Note: the PDK is modified. The flow below ran on IHP SG13G2 with a modified .lib file, in which the cells' delays, pin capacitances and power were randomly rescaled. The results are therefore not those of the original IHP SG13G2. The other PDK files (.lef, .gds, wire RC) are unchanged.

### src/rtl/reg_file_dump.sv
// ============================================================================
// Module   : reg_file_dump
// Function : Debug read-out engine; stalls the CPU, walks a wrapping range of
//            register-file addresses and streams each value over valid/ready.
// Revision : 1.0 - initial release
// ============================================================================
`default_nettype none

module reg_file_dump #(
  parameter int DATA_W = 16,
  parameter int ADDR_W = 4
) (
  input  logic              clk,
  input  logic              rst,
  input  logic              start,
  input  logic [ADDR_W-1:0] first_reg,
  input  logic [ADDR_W-1:0] last_reg,
  output logic [ADDR_W-1:0] rf_rd_addr,
  input  logic [DATA_W-1:0] rf_rd_data,
  output logic              cpu_stall,
  output logic              out_valid,
  input  logic              out_ready,
  output logic [DATA_W-1:0] out_data,
  output logic [ADDR_W-1:0] out_index,
  output logic              out_last,
  output logic              busy,
  output logic              done
);

  typedef enum logic [2:0] {
    ST_IDLE = 3'd0,
    ST_HALT = 3'd1,
    ST_READ = 3'd2,
    ST_SEND = 3'd3,
    ST_DONE = 3'd4
  } state_t;

  state_t              state_q, state_d;
  logic [ADDR_W-1:0]   ptr_q, ptr_d;
  logic [ADDR_W-1:0]   end_reg_q, end_reg_d;
  logic [DATA_W-1:0]   out_data_q, out_data_d;
  logic [ADDR_W-1:0]   out_index_q, out_index_d;
  logic                out_last_q, out_last_d;

  always_ff @(posedge clk or posedge rst) begin
    if (rst) begin
      state_q     <= ST_IDLE;
      ptr_q       <= '0;
      end_reg_q   <= '0;
      out_data_q  <= '0;
      out_index_q <= '0;
      out_last_q  <= 1'b0;
    end else begin
      state_q     <= state_d;
      ptr_q       <= ptr_d;
      end_reg_q   <= end_reg_d;
      out_data_q  <= out_data_d;
      out_index_q <= out_index_d;
      out_last_q  <= out_last_d;
    end
  end

  always_comb begin
    state_d     = state_q;
    ptr_d       = ptr_q;
    end_reg_d   = end_reg_q;
    out_data_d  = out_data_q;
    out_index_d = out_index_q;
    out_last_d  = out_last_q;
    case (state_q)
      ST_IDLE: begin
        if (start) begin
          ptr_d     = first_reg;
          end_reg_d = last_reg;
          state_d   = ST_HALT;
        end
      end
      ST_HALT: state_d = ST_READ;
      ST_READ: begin
        out_data_d  = rf_rd_data;
        out_index_d = ptr_q;
        out_last_d  = (ptr_q == end_reg_q);
        state_d     = ST_SEND;
      end
      ST_SEND: begin
        if (out_ready) begin
          if (out_last_q) begin
            state_d = ST_DONE;
          end else begin
            // Natural overflow of the pointer gives the mod-16 wrap.
            ptr_d   = ptr_q + ADDR_W'(1);
            state_d = ST_READ;
          end
        end
      end
      ST_DONE: begin
        // Clear the stream registers so every output is low back in IDLE.
        ptr_d       = '0;
        out_data_d  = '0;
        out_index_d = '0;
        out_last_d  = 1'b0;
        state_d     = ST_IDLE;
      end
      default: state_d = ST_IDLE;
    endcase
  end

  assign rf_rd_addr = ptr_q;
  assign busy       = (state_q != ST_IDLE);
  assign cpu_stall  = busy;
  assign out_valid  = (state_q == ST_SEND);
  assign done       = (state_q == ST_DONE);
  assign out_data   = out_data_q;
  assign out_index  = out_index_q;
  assign out_last   = out_last_q;

endmodule

`default_nettype wire

### config.mk
export PLATFORM = ihp-sg13g2
export DESIGN_NAME = reg_file_dump
export DESIGN_NICKNAME = d
export VERILOG_FILES = /design/src/rtl/reg_file_dump.sv
export SDC_FILE = /design/constraint.sdc
export NUM_CORES = 1
export LEC_CHECK = 0
export BUFFER_PORTS_ARGS = -buffer_cell sg13g2_buf_2
export CAP_MARGIN = 20
export CORE_UTILIZATION = 39
export CTS_CLUSTER_SIZE = 7
export DETAILED_ROUTE_END_ITERATION = 10
export LIB_FILES = /design/modified/sg13g2_stdcell_typ_1p20V_25C.lib
export PLACE_DENSITY = 0.68
export SLEW_MARGIN = 20
export SYNTH_ARGS = -nofsm -noshare
export SYNTH_HDL_FRONTEND = slang
export SYNTH_SLANG_ARGS = --single-unit
### constraint.sdc
create_clock -name clk -period 1.8 [get_ports clk]
set_input_delay 0.27 -clock clk [delete_from_list [all_inputs] [get_ports clk]]
set_output_delay 0.27 -clock clk [all_outputs]
set_load 0.01 [all_outputs]
### ihp-sg13g2_excerpts/config.mk
# Some lines of ihp-sg13g2/config.mk
# The design's config.mk overrides what is set with ?=.
export DONT_USE_CELLS += \
sg13g2_lgcp_1 \
sg13g2_sighold \
sg13g2_slgcp_1 \
sg13g2_dfrbp_2
export MIN_ROUTING_LAYER    ?= Metal2
export MAX_ROUTING_LAYER    ?= Metal5
### ihp-sg13g2_excerpts/tech.lef
# Some lines of ihp-sg13g2/lef/sg13g2_tech.lef
LAYER Metal1
  TYPE ROUTING ;
  DIRECTION HORIZONTAL ;
  PITCH 0.42 ;
  WIDTH 0.16 ;
END Metal1
LAYER Metal2
  TYPE ROUTING ;
  DIRECTION VERTICAL ;
  PITCH 0.48 ;
  WIDTH 0.20 ;
END Metal2
LAYER Metal3
  TYPE ROUTING ;
  DIRECTION HORIZONTAL ;
  PITCH 0.42 ;
  WIDTH 0.20 ;
END Metal3
LAYER Metal4
  TYPE ROUTING ;
  DIRECTION VERTICAL ;
  PITCH 0.48 ;
  WIDTH 0.20 ;
END Metal4
LAYER Metal5
  TYPE ROUTING ;
  DIRECTION HORIZONTAL ;
  PITCH 0.42 ;
  WIDTH 0.20 ;
END Metal5
# Some lines of ihp-sg13g2/lef/sg13g2_stdcell.lef
SITE CoreSite
  CLASS CORE ;
  SIZE 0.48 BY 3.78 ;
END CoreSite
### ihp-sg13g2_excerpts/setRC.tcl
# Some lines of ihp-sg13g2/setRC.tcl
# Resistance in kohm and capacitance in pF, per um of wire. Final timing uses extracted values instead.
set_layer_rc -layer Metal2 -resistance 2.53519E-03 -capacitance 1.69121E-04
set_layer_rc -layer Metal3 -resistance 1.54329E-03 -capacitance 1.82832E-04
set_layer_rc -layer Metal4 -resistance 6.31424E-04 -capacitance 1.66454E-04
set_layer_rc -layer Metal5 -resistance 6.84051E-04 -capacitance 8.57431E-05
set_wire_rc -signal -resistance 2.07259E-03 -capacitance 1.73072E-04
set_wire_rc -clock -resistance 2.48603E-03 -capacitance 1.44812E-04
### ihp-sg13g2_excerpts/modified/cells.lib
/* modified .lib: these are not the original PDK's values */
/* Excerpt of the modified library that the flow read. Cells: for some kinds of gate, the type with
   the most total area after synthesis of the first run. It also covers part of the worst setup path
   after layout of the first run. Some of that path's arcs have their delay table, with only the
   index points near the path's slews and loads. Further tables are examples, with their first few
   index points only. Other cells, attributes and tables are omitted. */
/* /design/modified/sg13g2_stdcell_typ_1p20V_25C.lib (modified) */
library (sg13g2_stdcell_typ_1p20V_25C) {
  delay_model : table_lookup;
  capacitive_load_unit (1,pf);
  leakage_power_unit : "1pW";
  time_unit : "1ns";
  voltage_unit : "1V";
  nom_voltage : 1.2;
  power_lut_template (POWER_7x7ds1) {
    variable_1 : input_transition_time;
    variable_2 : total_output_net_capacitance;
  }
  lu_table_template (TIMING_DELAY_7x7ds1) {
    variable_1 : input_net_transition;
    variable_2 : total_output_net_capacitance;
  }
  power_lut_template (passive_POWER_7x1ds1) {
    variable_1 : input_transition_time;
  }
  cell (sg13g2_a22oi_1) {
    area : 10.8486;
    cell_leakage_power : 105.537;
    pin (Y) {
      direction : "output";
      function : "!((A1*A2)+(B1*B2))";
      timing () {
        related_pin : "A1";
        timing_sense : negative_unate;
        timing_type : combinational;
        cell_rise (TIMING_DELAY_7x7ds1) {
          index_1 ("0.0186, 0.0966, 0.174");
          index_2 ("0.001, 0.0234");
          values ( \
            "0.0600236, 0.205961", \
            "0.0910511, 0.24293", \
            "0.109502, 0.273703" \
          );
        }
      }
      internal_power () {
        related_pin : "B2";
        rise_power (POWER_7x7ds1) {
          index_1 ("0.0186, 0.0966");
          index_2 ("0.001, 0.0234, 0.039");
          values ( \
            "0.00292965, 0.00320629, 0.00319294", \
            "0.00262985, 0.00295029, 0.00301869" \
          );
        }
      }
    }
    pin (A1) {
      direction : "input";
      capacitance : 0.00285532;
    }
    pin (A2) {
      direction : "input";
      capacitance : 0.00284803;
    }
    pin (B1) {
      direction : "input";
      capacitance : 0.00279484;
    }
    pin (B2) {
      direction : "input";
      capacitance : 0.00277416;
    }
  }
  cell (sg13g2_and2_1) {
    area : 9.072;
    cell_leakage_power : 92.1987;
    pin (X) {
      direction : "output";
      function : "(A*B)";
      timing () {
        related_pin : "B";
        timing_sense : positive_unate;
        timing_type : combinational;
        cell_rise (TIMING_DELAY_7x7ds1) {
          index_1 ("0.0966, 0.174");
          index_2 ("0.001, 0.0234, 0.039");
          values ( \
            "0.109925, 0.185127, 0.232265", \
            "0.132689, 0.209185, 0.256384" \
          );
        }
      }
    }
    pin (A) {
      direction : "input";
      capacitance : 0.00355958;
    }
    pin (B) {
      direction : "input";
      capacitance : 0.00355057;
    }
  }
  cell (sg13g2_buf_1) {
    area : 7.2576;
    pin (X) {
      direction : "output";
      function : "A";
      timing () {
        related_pin : "A";
        timing_sense : positive_unate;
        timing_type : combinational;
        cell_rise (TIMING_DELAY_7x7ds1) {
          index_1 ("0.0966, 0.174, 0.3294");
          index_2 ("0.0234, 0.039");
          values ( \
            "0.180566, 0.233379", \
            "0.206643, 0.259355", \
            "0.245272, 0.297885" \
          );
        }
      }
    }
    pin (A) {
      direction : "input";
      capacitance : 0.00321401;
    }
  }
  cell (sg13g2_buf_2) {
    area : 9.072;
    pin (X) {
      direction : "output";
      function : "A";
      timing () {
        related_pin : "A";
        timing_sense : positive_unate;
        timing_type : combinational;
        cell_rise (TIMING_DELAY_7x7ds1) {
          index_1 ("0.0186, 0.0966");
          index_2 ("0.001, 0.0468, 0.078");
          values ( \
            "0.0678426, 0.152704, 0.20566", \
            "0.113145, 0.199315, 0.252212" \
          );
        }
      }
    }
    pin (A) {
      direction : "input";
      capacitance : 0.00371935;
    }
  }
  cell (sg13g2_buf_4) {
    area : 14.5152;
    cell_leakage_power : 185.545;
    pin (X) {
      direction : "output";
      function : "A";
    }
    pin (A) {
      direction : "input";
      capacitance : 0.00525705;
    }
  }
  cell (sg13g2_dfrbpq_1) {
    area : 48.9888;
    cell_leakage_power : 362.466;
    pin (Q) {
      direction : "output";
      function : "IQ";
      timing () {
        related_pin : "CLK";
        timing_sense : non_unate;
        timing_type : rising_edge;
        cell_fall (TIMING_DELAY_7x7ds1) {
          index_1 ("0.0186, 0.0966");
          index_2 ("0.001, 0.0234, 0.039");
          values ( \
            "0.22217, 0.30113, 0.350973", \
            "0.276327, 0.355468, 0.405508" \
          );
        }
      }
    }
    pin (CLK) {
      direction : "input";
      capacitance : 0.0025758;
      internal_power () {
        rise_power (passive_POWER_7x1ds1) {
          index_1 ("0.0186, 0.0966, 0.174");
          values ( \
            "0.0131457, 0.012686, 0.0127174" \
          );
        }
      }
    }
    pin (D) {
      direction : "input";
      capacitance : 0.00132025;
    }
    pin (RESET_B) {
      direction : "input";
      capacitance : 0.00473059;
    }
    ff (IQ,IQN) {
      clear : "RESET_B'";
      clocked_on : "CLK";
      next_state : "D";
    }
  }
  cell (sg13g2_inv_1) {
    area : 5.4432;
    cell_leakage_power : 60.4831;
    pin (Y) {
      direction : "output";
      function : "!(A)";
      timing () {
        related_pin : "A";
        timing_sense : negative_unate;
        timing_type : combinational;
        cell_rise (TIMING_DELAY_7x7ds1) {
          index_1 ("0.0186, 0.0966, 0.174");
          index_2 ("0.001, 0.0234, 0.039");
          values ( \
            "0.0180969, 0.0747093, 0.112761", \
            "0.0350534, 0.112094, 0.151661", \
            "0.0435242, 0.141706, 0.185889" \
          );
        }
      }
      internal_power () {
        related_pin : "A";
        rise_power (POWER_7x7ds1) {
          index_1 ("0.0186, 0.0966");
          index_2 ("0.001, 0.0234");
          values ( \
            "0.00113878, 0.0014644", \
            "0.00113844, 0.00128314" \
          );
        }
      }
    }
    pin (A) {
      direction : "input";
      capacitance : 0.00286745;
    }
  }
  cell (sg13g2_mux2_1) {
    area : 18.144;
    cell_leakage_power : 182.291;
    pin (X) {
      direction : "output";
      function : "(!S*A0)+(S*A1)";
      timing () {
        related_pin : "A0";
        timing_sense : positive_unate;
        timing_type : combinational;
        cell_rise (TIMING_DELAY_7x7ds1) {
          index_1 ("0.0186, 0.0966, 0.174");
          index_2 ("0.001, 0.0234, 0.039");
          values ( \
            "0.0824283, 0.156109, 0.202423", \
            "0.119481, 0.193509, 0.239924", \
            "0.144695, 0.219655, 0.266219" \
          );
        }
      }
    }
    pin (A0) {
      direction : "input";
      capacitance : 0.00347569;
    }
    pin (A1) {
      direction : "input";
      capacitance : 0.00360576;
    }
    pin (S) {
      direction : "input";
      capacitance : 0.00631289;
    }
  }
  cell (sg13g2_nand2b_1) {
    area : 9.072;
    cell_leakage_power : 106.753;
    pin (Y) {
      direction : "output";
      function : "!(!A_N*B)";
      timing () {
        related_pin : "A_N";
        timing_sense : positive_unate;
        timing_type : combinational;
        cell_rise (TIMING_DELAY_7x7ds1) {
          index_1 ("0.0186, 0.0966");
          index_2 ("0.001, 0.0234");
          values ( \
            "0.041151, 0.0928748", \
            "0.0674985, 0.119673" \
          );
        }
      }
    }
    pin (A_N) {
      direction : "input";
      capacitance : 0.00228702;
    }
    pin (B) {
      direction : "input";
      capacitance : 0.00308588;
    }
  }
  cell (sg13g2_nor2_2) {
    area : 10.8864;
    pin (Y) {
      direction : "output";
      function : "!(A+B)";
      timing () {
        related_pin : "B";
        timing_sense : negative_unate;
        timing_type : combinational;
        cell_rise (TIMING_DELAY_7x7ds1) {
          index_1 ("0.0966, 0.174, 0.3294, 0.6408");
          index_2 ("0.0234, 0.039");
          values ( \
            "0.185206, 0.250096", \
            "0.224642, 0.295271", \
            "0.284946, 0.370695", \
            "0.370463, 0.482224" \
          );
        }
      }
    }
    pin (A) {
      direction : "input";
      capacitance : 0.00731218;
    }
    pin (B) {
      direction : "input";
      capacitance : 0.00706144;
    }
  }
  cell (sg13g2_nor3_1) {
    area : 9.072;
    cell_leakage_power : 68.4606;
    pin (Y) {
      direction : "output";
      function : "!(A+B+C)";
    }
    pin (A) {
      direction : "input";
      capacitance : 0.00379383;
    }
    pin (B) {
      direction : "input";
      capacitance : 0.00380805;
    }
    pin (C) {
      direction : "input";
      capacitance : 0.00365244;
    }
  }
  cell (sg13g2_o21ai_1) {
    area : 9.072;
    cell_leakage_power : 141.837;
    pin (Y) {
      direction : "output";
      function : "!((A1+A2)*B1)";
      timing () {
        related_pin : "A1";
        timing_sense : negative_unate;
        timing_type : combinational;
        cell_rise (TIMING_DELAY_7x7ds1) {
          index_1 ("0.0186, 0.0966");
          index_2 ("0.001, 0.0234");
          values ( \
            "0.0862255, 0.288479", \
            "0.122999, 0.330281" \
          );
        }
      }
    }
    pin (A1) {
      direction : "input";
      capacitance : 0.00468645;
    }
    pin (A2) {
      direction : "input";
      capacitance : 0.00464343;
    }
    pin (B1) {
      direction : "input";
      capacitance : 0.00446139;
    }
  }
  cell (sg13g2_or2_1) {
    area : 9.072;
    cell_leakage_power : 118.342;
    pin (X) {
      direction : "output";
      function : "(A+B)";
      timing () {
        related_pin : "A";
        timing_sense : positive_unate;
        timing_type : combinational;
        cell_rise (TIMING_DELAY_7x7ds1) {
          index_1 ("0.0186, 0.0966, 0.174");
          index_2 ("0.001, 0.0234");
          values ( \
            "0.0738404, 0.160267", \
            "0.122525, 0.209637", \
            "0.153921, 0.242172" \
          );
        }
      }
    }
    pin (A) {
      direction : "input";
      capacitance : 0.00241938;
    }
    pin (B) {
      direction : "input";
      capacitance : 0.00225118;
    }
  }
  cell (sg13g2_xor2_1) {
    area : 14.5152;
    cell_leakage_power : 101.649;
    pin (X) {
      direction : "output";
      function : "(A^B)";
      timing () {
        related_pin : "A";
        timing_sense : non_unate;
        timing_type : combinational;
        cell_rise (TIMING_DELAY_7x7ds1) {
          index_1 ("0.0186, 0.0966, 0.174");
          index_2 ("0.001, 0.0234, 0.039");
          values ( \
            "0.060488, 0.196387, 0.289464", \
            "0.0899598, 0.23048, 0.32386", \
            "0.107996, 0.259179, 0.35334" \
          );
        }
      }
    }
    pin (A) {
      direction : "input";
      capacitance : 0.00528565;
    }
    pin (B) {
      direction : "input";
      capacitance : 0.00472476;
    }
  }
}
Results with the modified .lib:
# Word-level counts from Yosys, hierarchy flattened
# Cells that the tools add are included.
# word_totals
regBits	32
latch_bits	0
ram_bits	0
mem_bits_ro	0
input_bits	28
out_inout_bits	29
mem_count	0
# classes
addsub	1
n_mul	0
div_mod_pow	0
order_cmp	0
n_eq_ne	8
shift	0
mux	11
n_bitwise	0
reduce_logical	7
# ops
cell	n
16-bit case mux with 2 select lines	1
4-bit two-way mux	3
3-bit case mux with 4 select lines	1
4-bit case mux with 3 select lines	1
3-bit two-way mux	3
4-bit case mux with 2 select lines	1
3-bit by 2-bit == test with 1-bit output, second input constant	2
3-bit nonzero test	2
4-bit by 1-bit adder with 4-bit output, second input constant	1
4-bit == test	1
2-bit != test, second input constant	2
2-bit AND reduction	2
4-bit AND reduction	1
3-bit by 1-bit == test with 1-bit output, second input constant	1
3-bit == test, second input constant	1
3-bit zero test	1
2-bit by 1-bit != test with 1-bit output, second input constant	1
1-bit case mux with 2 select lines	1
2-bit nonzero test	1

# Depth between registers and ports, before layout
# Gate-level depths: netlist of the first run.
# depth
ltp_word	4
depth_mapped	6
ltp_nobuf	4

# Worst setup path after synthesis of the first run
# OpenSTA, ideal clock, no wires.
# synth_timing
path_type	register to register
startpoint	reg state_q[0]
endpoint	reg out_index_q[0], in the netlist out_index[0]
setup_time_ns	0.168
arrival_ns	1.080
path_slack_ns	0.552
stages_incl_launch_ff	7
n_path_buf	2
synth_period_minus_slack_ns	1.248
cell_sequence	dfrbpq_1 nor2_2 buf_8 a22oi_1 buf_4 a22oi_1 inv_1
# synth_via
elab_chain_len	2
word_cells_on_any_way	4
classes_between	2 x eq/ne; 1 x mux; 1 x reduce/logical
# synth_lines
element	line	rtl
start, declared	38	state_t state_q, state_d;
start signal, assigned	54	state_q <= state_d;
3-bit == test or 3-bit by 2-bit == test with 1-bit output (tied branches)	70	case (state_q)
4-bit case mux with 2 select lines or 2-bit nonzero test (tied branches)	n/a	
end signal, assigned	58	out_index_q <= out_index_d;
end, declared	42	logic [ADDR_W-1:0] out_index_q, out_index_d;
# Several ways; a longest one is shown, not always the timed one.
# A chain may end at the register's enable or synchronous reset.

# Final worst setup path of the first run
# layout_timing
startpoint	reg state_q[1]
endpoint	out done
# layout_via
elab_chain_len	1
# layout_lines
element	line	rtl
3-bit == test	112	assign done = (state_q == ST_DONE);
end, declared	27	output logic done
# No other way between the ends.

# Cells and area after synthesis of the first run, for the excerpt's cell types
# synth_cells_by_type
cell	n	area_um2
dfrbpq_1	32	1567.6
a22oi_1	27	292.9
inv_1	31	168.7
o21ai_1	9	81.6
buf_4	5	72.6
mux2_1	4	72.6
xor2_1	4	58.1
nand2b_1	6	54.4
nor3_1	5	45.4
or2_1	3	27.2
buf_1	2	14.5
nor2_2	1	10.9
and2_1	1	9.1
other types (12)	22	239.5
total	152	2715.1

# Slew, load and delay along the final worst setup path of the first run
# Loads are pin plus wire capacitance. Wire resistance can move a delay away from a plain table lookup.
# layout_launch
path_type	register to output
launch_clock_arrival_ns	0.2934
# layout_arcs
cell	pins	edges	wire_delay_in_ns	input_transition_ns	fanout	load_pF	arc_delay_ns
dfrbpq_1	CLK->Q	rise->fall	0.0000	0.0455	8	0.0389	0.3691
nor2_2	B->Y	fall->rise	0.0002	0.1786	6	0.0273	0.2440
buf_1	A->X	rise->rise	0.0003	0.2050	6	0.0238	0.2156
and2_1	B->X	rise->rise	0.0002	0.1260	1	0.0049	0.1318
buf_2	A->X	rise->rise	0.0000	0.0388	1	0.0126	0.1011
# layout_capture
arrival_ns	1.3559
t_required_ns	1.5300
path_slack_ns	0.1741

Results with the modified .lib:
==> run summary, run 1 <==
Post-synth net total: 180
Final Hold Fails: 0
Peak Freq: 0.615 GHz
Post-synthesis instance total: 152
Worst Max-Slew Pin Slew: 0.417 ns
Pins over their fanout limit: 0
Cts repair resizes: 0
Die W: 118 um
R2R cell count: 5
Core box area: 6590 sq um
DP HPWL: 4400 um
First-pass GRT wire length: 8390 um
P_sw: 870 uW
Clock Skew: 0.00371 ns
CTS tree: done
Post-Syn Area per Cell: 17.9 sq um
Nets@finish: 254
Routability Congestion: 0.500
DR WL Metal3: 2290 um
Synthesis-stage register bit count: 32
PortBufs: 56
Initial antenna violation count: 0
Wl on Metal2: 3090 um
Hold crit path type: in -> reg
Commonest cells after routing, fill and taps aside: buf_2 (58), dfrbpq_1 (32), inv_1 (31)
Combinational share of power: 0.305
Root Buffer: buf_4
Worst EP arrival: 1.36 ns
Crit start category: flip-flop
Share of cells above drive strength 1: 0.317
Part of the power in registers: 0.587
Worst-path clk slew: 0.05 ns
Hold Slack: 0.190 ns
Area grow syn2layout: 23.6%
Synth Cell Area: 2720 sq um
RSZ-0062 raised after global routing: no
Period utilisation layout: 0.903
DRC viols: 0
Via count: 1232
Starting Density: 0.412
Tmin final: 1.63 ns
Critical path required time: 1.53 ns
Max clock buf depth: 2
Leakage Power: 193 nW
Vias in the first global route: 1328
Setup TNS: 0 ns
WL per Instance: 24.3 um
# rows: 21
WHS Path Cells: 3
GR Util All Layers: 0.0558
Clock Latency Late Sink: 0.29 ns
Distinct cell type count after synthesis: 25
Tapcell count: 0
GRT Residual Overflow: 0
Final Setup Violations: 0
Initial DRT Pass Iterations: 4
Yosys warning count: 1
Full die area: 14000 sq um
Max Cap Viol: 0
Die extent in y: 118 um
Clock power frac: 0.108
Antenna Nets Post-Route: 0
Ant diodes: 0
Register area share after synthesis: 0.577
Power per cell area: 951 nW/um^2
H-tree Lvls: 3
Status: completed
Clock sinks: 32
Worst Path Max Fanout: 8
Initial DRC count: 79
IO Pins: 57
Num CTS Buffers: 9
DR WL Metal4: 52 um
Final Routed Wirelength: 5430 um
Kind of critical path: reg -> out
Worst slew margin: 0.834
Most common cell after layout, fill and taps aside: buf_2
CP Capture Type: primary output
VDD IR max: 0.00672 V
DR vias/cell: 5.50
P_int: 2.32 mW
Sw Ratio: 0.273
Max-slew violation count: 0
Postcts setup bufs: 0
Cts hold-fix bufs: 0
Largest net degree at the start of global routing: 9
worst paths after layout:
kind	from	endpoint	slack [ns]
min in group asynchronous	rst	out_data[15]$_DFFE_PP0P_	0.40
max in group asynchronous	rst	state_q[0]$_DFFE_PP0P_	1.11
setup reg to reg	state_q[1]$_DFFE_PP0P_	out_data[8]$_DFFE_PP0P_	0.27
hold / removal	rf_rd_data[2]	out_data[2]$_DFFE_PP0P_	0.19
hold reg to reg	out_data[1]$_DFFE_PP0P_	out_data[1]$_DFFE_PP0P_	0.41
setup / recovery	state_q[1]$_DFFE_PP0P_	done	0.17
final cells by class:
cell class / instances / area, sq um
Inverter: 31 / 169
Timing Repair Buffer: 71 / 621
Multi-Input combinational cell: 81 / 869
Sequential cell: 32 / 1570
Fill cell: 399 / 3240
Clock buffer: 9 / 131
critical path, cell delays in order, from the launching register on:
cell and delay, ns:
dfrbpq_1 0.37, nor2_2 0.24, buf_1 0.22, and2_1 0.13, buf_2 0.10
synthesized netlist by cell type, drive strengths merged:
library cell   n  area share
o21ai          9       0.030
or2            3       0.010
nor3           6       0.023
xor2           4       0.021
dfrbpq        32        0.58
nand3          3       0.010
a21oi          3       0.010
nand3b         2      0.0094
nand2b         6       0.020
mux2           4       0.027
nor2           4       0.012
or3            1      0.0047
nor2b          2      0.0094
buf            8       0.041
a21o           1      0.0047
inv           31       0.062
nand4          1      0.0040
a22oi         27        0.11
nand2          3      0.0080
and2           1      0.0033
a221oi         1      0.0053
registers in the layout, indices dropped and copies added, names as in the netlist:
| signal | cells |
|---|---|
| end_reg_q | 4 |
| out_data | 16 |
| out_index | 4 |
| out_last | 1 |
| rf_rd_addr | 4 |
| state_q | 3 |
power by group through the flow:
| stage | registers [mW] | logic [mW] | clock network, mW |
|---|---|---|---|
| floorplan | 1.90 | 0.595 | 0 |
| global placement | 1.90 | 0.974 | 0 |
| detailed placement | 1.90 | 0.982 | 0 |
| CTS | 1.88 | 0.988 | 0.353 |
| global route | 1.91 | 1.10 | 0.383 |
| finish | 1.87 | 0.973 | 0.344 |
layer usage:
layer,track usage,vias to the layer above,part of all wire
Metal2,0.148,532,0.57
Metal1,-,687,-
Metal4,0,0,0.0096
Metal5,0,-,0
Metal3,0.0832,13,0.42
through the flow:
stage	cell area [sq um]	worst slack [ns]	power, mW	cells	utilization
3_3_place_gp	3230	0.304	2.87	215	0.489
6_report	3360	0.174	3.19	224	0.509
2_1_floorplan	2720	0.552	2.50	152	-
5_1_grt	3360	0.0919	3.39	224	0.509
3_5_place_dp	3230	0.273	2.88	215	0.489
4_1_cts	3360	0.171	3.22	224	0.509
cells by family (layout without fill, tap and decap cells):
logic type	Yosys count	in the layout	share of synthesized area
mux	4	4	0.0267
simple gates	32	32	0.114
buf+inv	39	111	0.103
flops	32	32	0.577
xor+xnor	4	4	0.0214
compound gates	41	41	0.158
Power figures use the tool's default switching activity.
==> run 2: changes to the inputs <==
Settings changed: PLACE_DENSITY 0.68 to 0.71.
Clock period 1.8 ns to 1.3 ns, I/O delays scaled along.
Results with the modified .lib:
==> run 2 against run 1 <==
Against the previous run:
- sequential power increased by 38%
- flip-flop and latch count did not move
- via count is 3.9% higher
- non-clock buffer count is 10 higher
- clock skew hardly changed
- largest power group unchanged
- routed wire length is 0.44% higher
- die area stayed put
- first-iteration DRC count fell by 38%
- total power rose by 42%
- core utilization increased by 1.5 points
- critical endpoint is now rf_rd_addr[2]$_DFFE_PP0P_
- final cell count is 4.5% higher
==> run summary, run 2 (synthesized netlist as in run 1, its figures left out) <==
Initial DRC count: 49
Core box area: 6590 sq um
Area grow syn2layout: 27.1%
Fin cells: 234
H-tree Lvls: 3
R2R cell count: 6
Cts hold-fix bufs: 0
Pins over their fanout limit: 0
Clock Skew: 0.00358 ns
Initial DRT Pass Iterations: 4
Worst-path clk slew: 0.05 ns
# rows: 21
GR Util All Layers: 0.0536
Critical path required time: 1.41 ns
Max-slew violation count: 0
Final Routed Wirelength: 5460 um
Root Buffer: buf_4
WHS Path Cells: 3
Tmin final: 1.29 ns
Full die area: 14000 sq um
CTS tree: done
DR vias/cell: 5.47
Largest net degree at the start of global routing: 9
Clock Latency Late Sink: 0.29 ns
Final Hold Fails: 0
Most common cell after layout, fill and taps aside: buf_2
Initial antenna violation count: 0
Final Cell Area: 3450 sq um
DP HPWL: 4430 um
Tapcell count: 0
Fin util: 0.524
P_sw: 1.24 mW
VDD IR max: 0.00730 V
Part of the power in registers: 0.570
Hold crit path type: in -> reg
Setup TNS: 0 ns
Num CTS Buffers: 9
Period utilisation layout: 0.995
Peak Freq: 0.773 GHz
Routability Congestion: 0.528
Clock sinks: 32
WL per Instance: 23.3 um
Placed cells: 221
Commonest cells after routing, fill and taps aside: buf_2 (65), inv_1 (30), dfrbpq_1 (29)
Combinational share of power: 0.327
Worst slew margin: 0.886
First-pass GRT wire length: 8220 um
Die extent in y: 118 um
Top cell by count, worst path: buf_2
Nets@finish: 264
P_int: 3.29 mW
Max Cap Viol: 0
Kind of critical path: reg -> reg
Peak per-stage delay on the critical path: 0.31 ns
Vias in the first global route: 1313
Starting Density: 0.412
Worst Max-Slew Pin Slew: 0.285 ns
Antenna Nets Post-Route: 0
Clock power frac: 0.102
Worst EP arrival: 1.41 ns
Critical Path Slowest Stage Cell: dfrbpq_2
Sw Ratio: 0.273
Share of cells above drive strength 1: 0.355
Worst Path Max Fanout: 5
Ant diodes: 0
Critical Path, Cell by Cell: buf_2 -> nand3b_1 -> buf_2 -> or3_1 -> o21ai_1 -> a22oi_1
Placed instance area: 3270 sq um
PortBufs: 56
Fill count: 385
Power per cell area: 1310 nW/um^2
Via count: 1280
DRC viols: 0
CP Capture Type: flip-flop
Max clock buf depth: 2
Die W: 118 um
Leakage Power: 189 nW
RSZ-0062 raised after global routing: yes
IO Pins: 57
Crit start category: flip-flop
Status: completed
Final Setup Violations: 0
Max FFs per register: 16
GRT Residual Overflow: 0
==> run 2: cell types whose count changed in the layout (fill, tap and decap cells not counted), sizes merged <==
cell,before,now
buf,80,90
==> run 2: metal layers <==
metal	GRT usage	part of all wire	wire length (um)
Metal2	0.138	0.54	2940
Metal3	0.0830	0.45	2470
Metal4	0	0.0082	45
Metal5	0	0	0
==> run 2: critical path, delay by kind of cell, from the launching register on <==
family / cells / cell delay [ns]
AO/OA/AOI/OAI: 2 / 0.16
buffers and inverters: 2 / 0.31
flip-flops: 1 / 0.31
AND/OR/NAND/NOR: 2 / 0.34
==> run 2: power groups by stage <==
stage	Clock, mW	Combinational (mW)	Sequential (mW)
2_1_floorplan	0	0.823	2.63
6_report	0.464	1.48	2.58
3_3_place_gp	0	1.40	2.59
4_1_cts	0.475	1.46	2.59
3_5_place_dp	0	1.43	2.60
5_1_grt	0.513	1.64	2.63
==> run 2: layout make-up <==
| cell class | count | area [sq um] | share of cell area |
|---|---|---|---|
| Clock buffer | 9 | 131 | 0.0378 |
| Inverter | 31 | 171 | 0.0494 |
| Multi-Input combinational cell | 81 | 873 | 0.253 |
| Sequential cell | 32 | 1570 | 0.456 |
| Timing Repair Buffer | 81 | 706 | 0.204 |
==> run 2: worst paths after layout <==
| path | startpoint | to | slack, ns |
|---|---|---|---|
| hold reg to reg | out_data[3]$_DFFE_PP0P_ | out_data[3]$_DFFE_PP0P_ | 0.41 |
| min in group asynchronous | rst | state_q[1]$_DFFE_PP0P_ | 0.28 |
| setup reg to reg | state_q[1]$_DFFE_PP0P_ | rf_rd_addr[2]$_DFFE_PP0P_ | 0.007 |
| setup / recovery | state_q[1]$_DFFE_PP0P_ | rf_rd_addr[2]$_DFFE_PP0P_ | 0.007 |
| hold / removal | rf_rd_data[10] | out_data[10]$_DFFE_PP0P_ | 0.13 |
| max in group asynchronous | rst | out_data[8]$_DFFE_PP0P_ | 0.63 |
==> run 2: repair_timing <==
item                                    CTS  global route
gates resized for setup                   9             4
endpoints found under the hold margin     0             0
pin swaps                                 2             4
endpoints found under the setup margin   14            27
setup buffers                             2             2
==> run 2: stage by stage <==
step	setup WS (ns)	power [mW]	hold WS, ns
2_1_floorplan	0.0518	3.46	0.340
4_1_cts	0.0110	4.53	0.116
6_report	0.00651	4.53	0.126
3_3_place_gp	-0.0154	4.00	0.389
5_1_grt	-0.0589	4.78	0.110
3_5_place_dp	-0.0232	4.03	0.390
==> run 3: changes to the inputs <==
--- a/config.mk
+++ b/config.mk
@@ -9,3 +9,6 @@
 export CAP_MARGIN = 20
-export CORE_UTILIZATION = 39
+export CELL_PAD_IN_SITES_DETAIL_PLACEMENT = 0
+export CELL_PAD_IN_SITES_GLOBAL_PLACEMENT = 1
+export CORE_ASPECT_RATIO = 2
+export CORE_UTILIZATION = 35
 export CTS_CLUSTER_SIZE = 7
@@ -13,3 +16,3 @@
 export LIB_FILES = /design/modified/sg13g2_stdcell_typ_1p20V_25C.lib
-export PLACE_DENSITY = 0.71
+export PLACE_DENSITY = 0.79
 export SLEW_MARGIN = 20
==> constraint.sdc (replaced) <==
create_clock -name clk -period 1.3 [get_ports clk]
set_input_delay 0.26 -clock clk [delete_from_list [all_inputs] [get_ports clk]]
set_output_delay 0.26 -clock clk [all_outputs]
set_load 0.01 [all_outputs]
Results with the modified .lib:
==> run 3 against run 2 <==
Against the previous run:
- the flow now finishes with violations (negative setup slack)
- clock-buffer cell count did not move
- maximum frequency fell by 2.8%
- global-route usage rose by 0.38 points
- worst hold slack improved by 0.061 ns
- critical endpoint is now done
==> run summary, run 3 (synthesized netlist as in run 1, its figures left out) <==
DP HPWL: 4950 um
Period utilisation layout: 1.02
Share of cells above drive strength 1: 0.373
PortBufs: 56
Reg2Reg Launch Point: state_q[1]$_DFFE_PP0P_
Worst Setup Slack, final: -0.0308 ns
Via count: 1358
Status: finished, violations left
Leakage Power: 230 nW
Worst Path Max Fanout: 4
Final Hold Fails: 0
Max clock buf depth: 2
WHS Path Cells: 3
Power per cell area: 1330 nW/um^2
Peak Freq: 0.751 GHz
Initial antenna violation count: 0
Crit Reg-Reg Endpoint: out_data[14]$_DFFE_PP0P_
Failing checks: negative setup slack
Pins over their fanout limit: 0
# rows: 32
Cts hold-fix bufs: 0
VDD IR max: 0.00707 V
DR vias/cell: 5.63
RSZ-0062 raised after global routing: yes
Family with the most delay on the worst path: flip-flops
Initial DRT Pass Iterations: 4
Worst Max-Slew Pin Slew: 0.279 ns
Tmin final: 1.33 ns
Reg2Reg Setup Slack: 0.03 ns
Max Cap Viol: 0
Clock Skew: 0.00390 ns
Critical path required time: 1.04 ns
H-tree Lvls: 3
Core box area: 7490 sq um
CP Capture Type: primary output
First-pass GRT wire length: 9220 um
Worst EP arrival: 1.07 ns
Hold EP: out_data[3]$_DFFE_PP0P_
GR Util All Layers: 0.0574
Critical Path Slowest Stage Cell: dfrbpq_2
Most common cell after layout, fill and taps aside: buf_2
Top cell by count, worst path: buf_2
Num CTS Buffers: 9
R2R cell count: 7
Hold Slack: 0.187 ns
IO Pins: 57
Vias in the first global route: 1324
Commonest cells after routing, fill and taps aside: buf_2 (65), inv_1 (30), dfrbpq_1 (28)
DRC viols: 0
Nets@finish: 271
HP Start: rf_rd_data[3]
Routability Congestion: 0.489
Tapcell count: 0
Hold crit path type: in -> reg
Area grow syn2layout: 33.5%
Full die area: 15500 sq um
Max FFs per register: 16
Crit start category: flip-flop
Setup TNS: -0.0617 ns
CTS tree: done
Root Buffer: buf_4
Largest net degree at the start of global routing: 9
Kind of critical path: reg -> out
Initial DRC count: 90
Worst-path clk slew: 0.04 ns
Die W: 97.3 um
Buffer and inverter count on the worst path: 2
Max-slew violation count: 0
Clock Latency Late Sink: 0.29 ns
Starting Density: 0.363
Clock sinks: 32
Antenna Nets Post-Route: 0
Critical Path, Cell by Cell: nor2_2 -> buf_2 -> and2_1 -> buf_2
Die extent in y: 160 um
GRT Residual Overflow: 0
Final Routed Wirelength: 6140 um
Worst slew margin: 0.889
Ant diodes: 0
Worst setup slack after placement: -0.0689 ns
Peak per-stage delay on the critical path: 0.32 ns
WL per Instance: 25.5 um
Final Setup Violations: 4
==> run 3: cell types whose count changed in the layout (fill, tap and decap cells not counted), sizes merged <==
cell / change
buf: +7
==> run 3: timing repair <==
item,CTS,global route
pin swaps,1,25
gates resized for setup,8,14
setup buffers,5,4
setup endpoints to repair,24,26
==> run 3: per-stage QoR <==
step / util / power [mW] / instances / cell area [sq um]
finish: 0.484 / 4.83 / 241 / 3630
global route: 0.484 / 5.11 / 241 / 3630
CTS: 0.467 / 4.65 / 237 / 3500
detailed placement: 0.441 / 4.13 / 223 / 3310
global placement: 0.441 / 4.11 / 223 / 3310
floorplan: - / 3.46 / 152 / 2720
==> run 3: worst reg2reg max path, stage by stage, from the launching register on <==
cell and delay, ns:
dfrbpq_2 0.32, nor2_2 0.12, buf_2 0.15, a22oi_1 0.12, buf_8 0.16, buf_8 0.10, a22oi_1 0.10, inv_1 0.04
==> run 3: final cells by class <==
type                       count  area, sq um
sequential                    32         1570
inverter                      31          171
fill                         457         3860
multi-input combinational     81          873
clock buffer                   9          131
timing repair buffer          88          876
==> run 3: how the worst max path moves through the flow <==
stage	startpoint	end	slack (ns)	depth (start not counted)
6_report	state_q[1]$_DFFE_PP0P_	done	-0.03	4
5_1_grt	state_q[1]$_DFFE_PP0P_	done	-0.11	4
4_1_cts	state_q[1]$_DFFE_PP0P_	out_valid	-0.04	4
3_5_place_dp	state_q[0]$_DFFE_PP0P_	out_data[5]$_DFFE_PP0P_	-0.07	6
3_3_place_gp	state_q[0]$_DFFE_PP0P_	out_data[1]$_DFFE_PP0P_	-0.03	6
2_1_floorplan	state_q[0]$_DFFE_PP0P_	out_index[0]$_DFFE_PP0P_	0.05	6
==> run 3: layer usage <==
metal,vias to the layer above,track usage,wire length (um)
Metal2,601,0.173,3780
Metal5,-,0,0
Metal3,29,0.0686,2170
Metal1,728,-,-
Metal4,0,0,183
==> run 3: where the power goes <==
group          internal (mW)  switching [mW]
sequential              2.37           0.236
clock                  0.251           0.215
combinational          0.890           0.869
total                   3.51            1.32
